==> src/rtl/compress_ctrl.sv <==
// Coefficient compressor and LSB-first bit packer for d in {1,4,5,10,11}.
// Define COMPRESS_CTRL_RANGE_CHK_EN to flag accepted coefficients >= 3329.
module compress_ctrl (
  input  logic        i_clk,
  input  logic        i_rst,
  input  logic        i_start,
  input  logic [3:0]  i_d,
  input  logic [11:0] i_coeff,
  input  logic        i_coeff_valid,
  output logic        o_coeff_ready,
  output logic [7:0]  o_byte,
  output logic        o_byte_valid,
  input  logic        i_byte_ready,
  output logic        o_busy,
  output logic        o_done,
  output logic        o_err,
  output logic        o_range_err
);

  typedef enum logic [1:0] {
    IDLE,
    RUN,
    DRAIN,
    DONE
  } state_t;

  state_t      state;
  logic [3:0]  d;
  logic [7:0]  cnt;
  logic        cnt_term;
  logic        r_vld;
  logic [10:0] r_val;
  logic [23:0] acc;
  logic [4:0]  fill;

  logic        d_ok;
  logic [23:0] k;
  logic [35:0] prod;
  logic [35:0] rnd;
  logic [11:0] q;
  logic [11:0] mask;
  logic [10:0] y;
  logic        xfer;
  logic [4:0]  base;
  logic        absorb;
  logic [4:0]  fill_nxt;
  logic [23:0] acc_sh;
  logic [23:0] acc_nxt;
  logic        accept;

  always_comb begin
    d_ok = (i_d == 4'd1) || (i_d == 4'd4)
        || (i_d == 4'd5) || (i_d == 4'd10)
        || (i_d == 4'd11);
  end

  always_comb begin
    k = 24'h0;
    unique case (1'b1)
      d == 4'd1:  k = 24'h00275F;
      d == 4'd4:  k = 24'h013AFB;
      d == 4'd5:  k = 24'h0275F7;
      d == 4'd10: k = 24'h4EBEDE;
      d == 4'd11: k = 24'h9D7DBB;
      default:    k = 24'h0;
    endcase
  end

  // Round-to-nearest via fixed-point reciprocal of q = 3329.
  always_comb begin
    prod = 36'(i_coeff) * 36'(k);
    rnd  = prod + 36'h000800000;
    q    = 12'(rnd >> 24);
    mask = (12'd1 << d) - 12'd1;
    y    = 11'(q & mask);
  end

  assign o_byte_valid = (fill >= 5'd8);
  assign o_byte       = acc[7:0];

  // A byte leaving frees room so the pending value can merge lower.
  always_comb begin
    xfer     = o_byte_valid && i_byte_ready;
    base     = xfer ? (fill - 5'd8) : fill;
    absorb   = r_vld && (base < 5'd8);
    fill_nxt = base + (absorb ? {1'b0, d} : 5'd0);
    acc_sh   = xfer ? {8'h00, acc[23:8]} : acc;
    acc_nxt  = acc_sh;
    if (absorb) begin
      acc_nxt = acc_sh | ({13'h0, r_val} << base);
    end
  end

  assign o_coeff_ready = (state == RUN) && !cnt_term
                      && (!r_vld || absorb);
  assign accept = o_coeff_ready && i_coeff_valid;

`ifdef COMPRESS_CTRL_RANGE_CHK_EN
  logic range_q;

  always_ff @(posedge i_clk or posedge i_rst) begin
    if (i_rst) begin
      range_q <= 1'b0;
    end else if (state == IDLE && i_start && d_ok) begin
      range_q <= 1'b0;
    end else if (accept && i_coeff >= 12'd3329) begin
      range_q <= 1'b1;
    end
  end

  assign o_range_err = range_q;
`else
  assign o_range_err = 1'b0;
`endif

  always_ff @(posedge i_clk or posedge i_rst) begin
    if (i_rst) begin
      state    <= IDLE;
      d        <= 4'd0;
      cnt      <= 8'd0;
      cnt_term <= 1'b0;
      r_vld    <= 1'b0;
      r_val    <= 11'd0;
      acc      <= 24'd0;
      fill     <= 5'd0;
      o_busy   <= 1'b0;
      o_done   <= 1'b0;
      o_err    <= 1'b0;
    end else begin
      o_done <= 1'b0;
      o_err  <= 1'b0;
      fill   <= fill_nxt;
      acc    <= acc_nxt;

      if (accept) begin
        r_vld <= 1'b1;
        r_val <= y;
      end else if (absorb) begin
        r_vld <= 1'b0;
      end

      if (accept) begin
        cnt <= cnt + 8'd1;
        if (cnt == 8'hFF) begin
          cnt_term <= 1'b1;
        end
      end

      unique case (state)
        IDLE: begin
          if (i_start) begin
            if (d_ok) begin
              d        <= i_d;
              cnt      <= 8'd0;
              cnt_term <= 1'b0;
              o_busy   <= 1'b1;
              state    <= RUN;
            end else begin
              o_err <= 1'b1;
            end
          end
        end
        RUN: begin
          if (accept && cnt == 8'hFF) begin
            state <= DRAIN;
          end
        end
        DRAIN: begin
          if (!r_vld && fill == 5'd0) begin
            o_busy <= 1'b0;
            o_done <= 1'b1;
            state  <= DONE;
          end
        end
        DONE: begin
          state <= IDLE;
        end
        default: begin
          state <= IDLE;
        end
      endcase
    end
  end

endmodule

==> config.mk <==
export PLATFORM = asap7
export DESIGN_NAME = compress_ctrl
export DESIGN_NICKNAME = d
export VERILOG_FILES = /design/src/rtl/compress_ctrl.sv
export SDC_FILE = /design/constraint.sdc
export NUM_CORES = 1
export LEC_CHECK = 0
export ABC_CLOCK_PERIOD_IN_PS = 2300
export BUFFER_PORTS_ARGS = -buffer_cell BUFx3_ASAP7_75t_R
export CAP_MARGIN = 20
export CORE_MARGIN = 1
export CORE_UTILIZATION = 50
export CORNER = WC
export CTS_BUF_LIST = BUFx2_ASAP7_75t_R BUFx4_ASAP7_75t_R BUFx8_ASAP7_75t_R
export DETAILED_ROUTE_END_ITERATION = 10
export GPL_TIMING_DRIVEN = 0
export PLACE_DENSITY = 0.69
export RECOVER_POWER = 50
export SKIP_LAST_GASP = 1
export SLEW_MARGIN = 20
export SYNTH_ARGS = -nofsm -noshare
export SYNTH_HDL_FRONTEND = slang
export SYNTH_SLANG_ARGS = --single-unit
==> constraint.sdc <==
# times in ps, capacitances in fF
create_clock -name i_clk -period 2300 [get_ports i_clk]
set_input_delay 460 -clock i_clk [delete_from_list [all_inputs] [get_ports i_clk]]
set_output_delay 460 -clock i_clk [all_outputs]
set_load 2 [all_outputs]
==> results.sh, run 1 <==
export IMPL_run_status="complete, no violations"
export IMPL_cp_start_kind="input port"
export IMPL_grt_usage_pct=11.9
export IMPL_async_flop_share_pct=100
export IMPL_layout_drive_gt1_share_pct=41.1
export IMPL_clk_latency_ps=91
export IMPL_end_kind="flip-flop"
export IMPL_cts_max_level=3
export IMPL_ys_ff_latch=59
export IMPL_fin_crit_sh_pct=74.9
export IMPL_die_area_um2=438
export IMPL_num_antenna_cells=0
export IMPL_cts_clk_slew_worst_paths_ps=31
export IMPL_critPathRequiredTime_ps=2355
export IMPL_grt_first_pass_wirelength_um=6580
export IMPL_worst_hold_slack_ps=84.3
export IMPL_hold_buffers=0
export IMPL_yosysTopAreaCellShare_pct=15.3
export IMPL_path_class="input port to flip-flop"
export IMPL_fin_nets=1823
export IMPL_core_area_um2=351
export IMPL_fin_util_pct=54.0
export IMPL_pin_count=35
export IMPL_ys_types=44
export IMPL_period_minus_slack_ps=1723
export IMPL_clock_path_buffers=2
export IMPL_drtIter0Drc=425
export IMPL_fmax_mhz=580
export IMPL_tightest_slew_ps=205
export IMPL_drv_cap=0
export IMPL_final_cells=1811
export IMPL_dpl_cell_count=1795
export IMPL_clock_root_buffer="BUFx4"
export IMPL_grt_pass1_vias=12500
export IMPL_vias=13700
export IMPL_hold_class="flip-flop to flip-flop"
export IMPL_max_stage_delay_ps=175
export IMPL_grt_start_max_net_pins=25
export IMPL_area_growth_pct=5.98
export IMPL_setup_viol=0
export IMPL_dp_hpwl_um=3570
export IMPL_avgSynthCellArea_um2=0.114
export IMPL_die_y_um=20.9
export IMPL_critPathMaxFanout=10
export IMPL_yosysTopAreaCell="FAx1"
export IMPL_relSlewSlack_pct=35.9
export IMPL_fp_dieW_um=20.9
export IMPL_post_drt_via_cell_ratio=7.59
export IMPL_synth_cells=1569
export IMPL_cts_setup_buffers=0
export IMPL_path_common_cell="INVx1"
export IMPL_wl_per_cell_um=2.35
export IMPL_cts_tree="done"
export IMPL_slowest_stage="FAx1"
export IMPL_synth_area_um2=179
export IMPL_cts_resized=0
export IMPL_firstDrtPassIters=4
export IMPL_cp_arrival_ps=1778
export IMPL_route_detailed_drc=0
export IMPL_layout_commonest_cell="INVx1"
export IMPL_yosysSeqAreaShare_pct=12.5
export IMPL_io_buffers=28
export IMPL_wirelength_um=4250
export IMPL_final_hold_violation_count=0
export IMPL_clock_sinks=59
export IMPL_skew_ps=6.00
export IMPL_rows=69
export IMPL_place_congestion=0.636
export IMPL_numCtsBuffers=9
export IMPL_ant_nets=0
export IMPL_maxSlewViolCount=0
export IMPL_synthTopCellsByArea="FAx1 15%, DFFASRHQNx1 12%, AND2x2 9.4%"
export IMPL_setup_tns_ps=0
export IMPL_initial_core_util_pct=51.0
export IMPL_grt_overflow_total=0
export IMPL_mostFrequentLayoutCells="263 x INVx1, 192 x AND2x2, 134 x FAx1"
export IMPL_rsz0062_at_grt="no"
export IMPL_synth_main_ff_cell="DFFASRHQNx1"
export IMPL_yosys_warnings=1
## cells in the mapped netlist (all sizes together) (27+ instances only)
cell,instances
OA21,53
AND3,77
BUF,109
FA,134
AO21,98
OA211,31
MAJ,51
XOR2,53
XNOR2,107
NOR2,48
AO32,27
NAND2,86
INV,265
OR2,36
AND2,193
DFFASRHQN,59
## metal layers
layer  track usage [%]  routed length (um)  up-vias
M1                   -                   -     4854
M2                27.9                1480     7781
M3                25.5                2180     1003
M4                2.66                 519       96
M5                1.49                  71        4
M6                   0                   2        0
M7                   0                   0        -
## metrics by stage
step                      setup WS [ps]  area [um2]
after floorplan                     650         181
after CTS                           598         190
after global placement              515         188
final                               577         190
after global routing                553         190
after detailed placement            503         189
## critical path: cells and delay by family
family / cells / cell delay [ps]
adders and majority gates: 6 / 467
AOI/OAI and AO/OA: 10 / 391
and+or+nand+nor: 2 / 70
buffers and inverters: 7 / 244
xor gates and xnor gates: 2 / 139
## sequential cells by signal, summed over array words and instances, names as in the netlist, 2 cells and up
register,count
d,4
state,2
acc,24
cnt,8
r_val,11
fill,5
## kinds of logic (layout without fill, tap and decap cells)
| family | Yosys count | after routing | synth area share, % |
|---|---|---|---|
| flops | 59 | 59 | 12.5 |
| other cells | 2 | 60 | 0.0489 |
| xor+xnor | 160 | 160 | 14.4 |
| compound gates | 297 | 297 | 18.4 |
| fa+ha+maj | 185 | 185 | 19.0 |
| simple gates | 492 | 492 | 24.6 |
| buf+inv | 374 | 420 | 11.1 |
## area by class of cell
class,count,area (um2)
well taps,138,4.02
tie cells,60,2.62
repair buffers,30,2.57
clock inverters,6,0.481
inverters,265,11.6
fillers,2034,161
flip-flops and latches,59,22.4
plain buffers,109,8.24
multi-input cells,1134,137
clock buffers,10,1.09
## worst paths after layout
check                       startpoint   endpoint  slack (ps)  cells after the start
max in group asynchronous        i_rst   r_val[1]        1709                      3
min                             o_busy     o_busy          84                      1
max reg2reg                       d[3]   r_val[9]         643                     29
min reg2reg                     o_busy     o_busy          84                      1
max                        i_coeff[10]  r_val[10]         577                     27
min in group asynchronous        i_rst     acc[0]         413                      2
Power of run 1 is not shown: default switching activity piles up to over one toggle a cycle in this logic, so the estimate is an artifact.
==> run 2: changes to the inputs <==
- ABC_AREA: default -> 1
- ABC_CLOCK_PERIOD_IN_PS: 2300 -> 1642
- clock period: 2300 -> 1642 ps (I/O delays scaled with it)
==> run 2 against run 1 <==
Final cell count rose by 3.0%. Global-route usage is 0.91 points lower. Worst setup slack got worse by 430 ps. Routed wire length down 9.3%. Clock-buffer cell count rose by 1. Synthesized cell count up 3.4%. Register-to-register slack worse by 500 ps.
==> results.sh, run 2 <==
export IMPL_layout_drive_gt1_share_pct=27.2
export IMPL_yosysTopAreaCell="FAx1"
export IMPL_die_area_um2=436
export IMPL_run_status="complete, no violations"
export IMPL_cts_resized=0
export IMPL_setup_viol=0
export IMPL_fillers=2044
export IMPL_hold_buffers=0
export IMPL_synth_area_um2=178
export IMPL_rows=69
export IMPL_wl_per_cell_um=2.07
export IMPL_largest_reg_flops=24
export IMPL_clock_path_buffers=2
export IMPL_wirelength_um=3860
export IMPL_regMostFlops="acc"
export IMPL_tightest_slew_ps=211
export IMPL_synth_cells=1622
export IMPL_synth_commonest_cells="349 x INVx1, 230 x NOR2x1, 134 x FAx1, 134 x XOR2x2, 116 x AND2x2"
export IMPL_synthTopCellsByArea="FAx1 15%, DFFASRHQNx1 13%, XOR2x2 12%"
export IMPL_avgSynthCellArea_um2=0.110
export IMPL_slowest_stage="DFFASRHQNx1"
export IMPL_vias=13000
export IMPL_synth_main_ff_cell="DFFASRHQNx1"
export IMPL_clock_root_buffer="BUFx4"
export IMPL_async_flop_share_pct=100
export IMPL_ys_ff_latch=59
export IMPL_num_antenna_cells=0
export IMPL_route_detailed_drc=0
export IMPL_multi_input_area_um2=133
export IMPL_skew_ps=5.97
export IMPL_final_hold_violation_count=0
export IMPL_yosysTopAreaCellShare_pct=15.4
export IMPL_critPathRequiredTime_ps=1702
export IMPL_cp_num_buf_inv=5
export IMPL_max_stage_delay_ps=149
export IMPL_relSlewSlack_pct=34.1
export IMPL_dp_hpwl_um=3350
export IMPL_grt_overflow_total=0
export IMPL_mostFrequentLayoutCells="349 x INVx1, 230 x NOR2x1, 134 x XOR2x2, 134 x FAx1, 116 x AND2x2"
export IMPL_rsz0062_at_grt="no"
export IMPL_fin_crit_sh_pct=91.2
export IMPL_firstDrtPassIters=4
export IMPL_yosysSeqAreaShare_pct=12.6
export IMPL_cts_tree="done"
export IMPL_initial_core_util_pct=50.7
export IMPL_yosys_warnings=1
export IMPL_drv_cap=0
export IMPL_numCtsBuffers=9
export IMPL_hold_class="flip-flop to flip-flop"
export IMPL_top_regs="acc: 24 flops, r_val: 11 flops, cnt: 8 flops"
export IMPL_setup_tns_ps=0
export IMPL_seqCellArea_um2=22.4
export IMPL_grt_first_pass_wirelength_um=6180
export IMPL_ant_nets=0
export IMPL_place_congestion=0.634
export IMPL_ys_types=44
export IMPL_cts_clk_slew_worst_paths_ps=31
export IMPL_cts_setup_buffers=0
export IMPL_fin_nets=1877
export IMPL_fp_dieW_um=20.9
export IMPL_r2r_setup_slack_ps=145
export IMPL_end_kind="flip-flop"
export IMPL_grt_start_max_net_pins=25
export IMPL_cpLargestDelayFamily="compound AO/OA/AOI/OAI gates"
export IMPL_path_common_cell="AO21x1"
export IMPL_yosys_cell_count_top_type="INVx1"
export IMPL_path_class="flip-flop to flip-flop"
export IMPL_critPathMaxFanout=10
export IMPL_period_minus_slack_ps=1497
export IMPL_cp_arrival_ps=1558
export IMPL_drtIter0Drc=299
export IMPL_cp_start_kind="flip-flop"
export IMPL_grt_pass1_vias=12200
export IMPL_area_growth_pct=5.96
export IMPL_die_y_um=20.9
export IMPL_core_area_um2=351
export IMPL_io_buffers=29
export IMPL_grt_usage_pct=11.0
export IMPL_clk_latency_ps=89
export IMPL_fmax_mhz=668
export IMPL_layout_commonest_cell="INVx1"
export IMPL_fin_util_pct=53.7
export IMPL_clock_sinks=59
export IMPL_pin_count=35
export IMPL_post_drt_via_cell_ratio=6.95
export IMPL_maxSlewViolCount=0
export IMPL_cts_max_level=3
run 2: cells by family (layout without fill, tap and decap cells):
logic type               count (synthesis)  after routing  share of synthesized area (%)
AO/OA/AOI/OAI                          324            324                           19.6
flip-flops                              59             59                           12.6
XOR/XNOR                               152            152                           13.7
adder cells (fa/ha/maj)                139            139                           15.7
buffers and inverters                  446            493                           12.6
other                                    2             60                         0.0491
AND/OR/NAND/NOR                        500            500                           25.7
run 2: final timing paths:
kind / cells past startpoint / start / to
setup / recovery: 27 / d[3] / r_val[6]
hold / removal: 1 / acc[22] / acc[22]
setup reg to reg: 27 / d[3] / r_val[6]
hold reg to reg: 1 / acc[22] / acc[22]
max in group asynchronous: 3 / i_rst / acc[7]
min in group asynchronous: 2 / i_rst / cnt[5]
run 2: per-layer routing:
layer / up-vias / track usage, % / wire (um)
M1: 4818 / - / -
M2: 7253 / 25.2 / 1340
M3: 808 / 23.7 / 1980
M4: 88 / 2.28 / 441
M5: 0 / 1.96 / 99
M6: 0 / 0 / 0
M7: - / 0 / 0
run 2: area by class of cell:
| cell class | count | share of cell area, % |
|---|---|---|
| plain buffers | 85 | 3.40 |
| clock buffers | 11 | 0.564 |
| clock inverters | 5 | 0.185 |
| inverters | 361 | 8.54 |
| multi-input cells | 1115 | 70.5 |
| flip-flops and latches | 59 | 11.9 |
| well taps | 138 | 2.13 |
| tie cells | 60 | 1.39 |
| repair buffers | 31 | 1.40 |
run 2: metrics by stage:
step                      hold slack, ps  instances  setup slack, ps  cell area [um2]
after floorplan                     83.7       1680              227              181
after global placement              87.7       1847             69.0              187
after detailed placement            89.9       1849             65.3              188
after CTS                           89.9       1865              161              189
after global routing                94.1       1865             96.7              189
final                               89.3       1865              145              189
Power of run 2 is left out for the same reason.
==> run 3: changes to the inputs <==
- CAP_MARGIN: 20 -> 30
- CTS_CLUSTER_SIZE: default -> 20
- MAX_ROUTING_LAYER: default -> M5
==> run 3 against run 2 <==
Global-route usage grew 3.3 points. Largest cell class unchanged. Final area is the same. Flip-flop and latch count is the same. Final cell count is the same. Sequential share of layout area is the same. Non-clock buffer count is the same.
==> results.sh, run 3 (synthesis gave the netlist of run 2 again) <==
export IMPL_initial_core_util_pct=50.7
export IMPL_path_class="input port to flip-flop"
export IMPL_hold_buffers=0
export IMPL_period_minus_slack_ps=1497
export IMPL_skew_ps=6.07
export IMPL_cp_start_kind="input port"
export IMPL_critPathMaxFanout=10
export IMPL_num_antenna_cells=0
export IMPL_tightest_slew_ps=209
export IMPL_pin_count=35
export IMPL_clock_path_buffers=2
export IMPL_clk_latency_ps=89
export IMPL_vias=13000
export IMPL_grt_start_max_net_pins=25
export IMPL_grt_usage_pct=14.3
export IMPL_core_area_um2=351
export IMPL_fin_nets=1877
export IMPL_cts_clk_slew_worst_paths_ps=30
export IMPL_area_growth_pct=5.96
export IMPL_largest_reg_flops=24
export IMPL_rsz0062_at_grt="no"
export IMPL_run_status="complete, no violations"
export IMPL_io_buffers=29
export IMPL_layout_drive_gt1_share_pct=27.2
export IMPL_critPathRequiredTime_ps=1700
export IMPL_mostFrequentLayoutCells="349 x INVx1, 230 x NOR2x1, 134 x XOR2x2, 134 x FAx1, 116 x AND2x2"
export IMPL_die_y_um=20.9
export IMPL_fmax_mhz=668
export IMPL_drv_cap=0
export IMPL_grt_pass1_vias=12100
export IMPL_fin_crit_sh_pct=91.2
export IMPL_hold_class="flip-flop to flip-flop"
export IMPL_dp_hpwl_um=3350
export IMPL_drtIter0Drc=306
export IMPL_regMostFlops="acc"
export IMPL_place_congestion=0.701
export IMPL_cts_resized=0
export IMPL_clock_sinks=59
export IMPL_cts_setup_buffers=0
export IMPL_numCtsBuffers=9
export IMPL_fillers=2044
export IMPL_grt_first_pass_wirelength_um=6180
export IMPL_post_drt_via_cell_ratio=6.95
export IMPL_rows=69
export IMPL_layout_commonest_cell="INVx1"
export IMPL_ant_nets=0
export IMPL_final_hold_violation_count=0
export IMPL_grt_overflow_total=0
export IMPL_cts_tree="done"
export IMPL_wl_per_cell_um=2.07
export IMPL_cp_arrival_ps=1556
export IMPL_end_kind="flip-flop"
export IMPL_route_detailed_drc=0
export IMPL_die_area_um2=436
export IMPL_fp_dieW_um=20.9
export IMPL_setup_tns_ps=0
export IMPL_clock_root_buffer="BUFx4"
export IMPL_cts_max_level=3
export IMPL_worst_hold_slack_ps=89.4
export IMPL_setup_viol=0
export IMPL_firstDrtPassIters=4
export IMPL_maxSlewViolCount=0
export IMPL_wirelength_um=3850
export IMPL_relSlewSlack_pct=34.6
export IMPL_top_regs="acc: 24 flops, r_val: 11 flops, cnt: 8 flops"
run 3: area by class of cell:
cell class                 instances  area [um2]  area share (%)
timing repair buffer              31        2.64            1.40
tie                               60        2.62            1.39
multi-input combinational       1115         133            70.5
buffer                            85        6.42            3.40
clock inverter                     5       0.350           0.185
tap                              138        4.02            2.13
inverter                         361        16.1            8.54
sequential                        59        22.4            11.9
clock buffer                      11        1.06           0.564
run 3: routing by layer:
layer	wire [um]	vias to the layer above	GRT usage, %
M7	0	-	-
M5	62	0	1.52
M1	-	4819	-
M3	2010	837	24.1
M6	0	0	-
M2	1350	7231	25.3
M4	424	79	1.99
run 3: final timing paths:
check,endpoint,slack (ps),cells after the start,startpoint
hold reg to reg,acc[22],89,1,acc[22]
min in group asynchronous,cnt[5],288,2,i_rst
max in group asynchronous,acc[23],1175,3,i_rst
setup / recovery,r_val[6],145,26,i_coeff[8]
hold / removal,acc[22],89,1,acc[22]
setup reg to reg,r_val[6],145,27,d[3]
run 3: stage by stage:
stage	instances	utilization, %	cell area [um2]	worst slack [ps]
floorplan	1680	-	181	227
global placement	1847	53.3	187	68.9
detailed placement	1849	53.5	188	65.2
CTS	1865	53.9	189	161
global route	1865	53.7	189	96.1
finish	1865	53.7	189	145
run 3: critical path, stage by stage:
cell     delay, ps
BUFx3           22
BUFx2           49
INVx1           83
NOR2x1         101
AND2x2          58
XOR2x2          46
AO32x1          45
BUFx2           35
FAx1            64
INVx1           27
FAx1            61
INVx1           30
FAx1            74
INVx1           35
FAx1            85
INVx1           23
AND2x2          35
OA21x2          36
AO21x1          30
AO21x1          31
AO21x1          36
AO21x1          49
AO21x1          52
AO21x1          40
XNOR2x2         44
AO21x1          26
Power of run 3 is left out for the same reason.
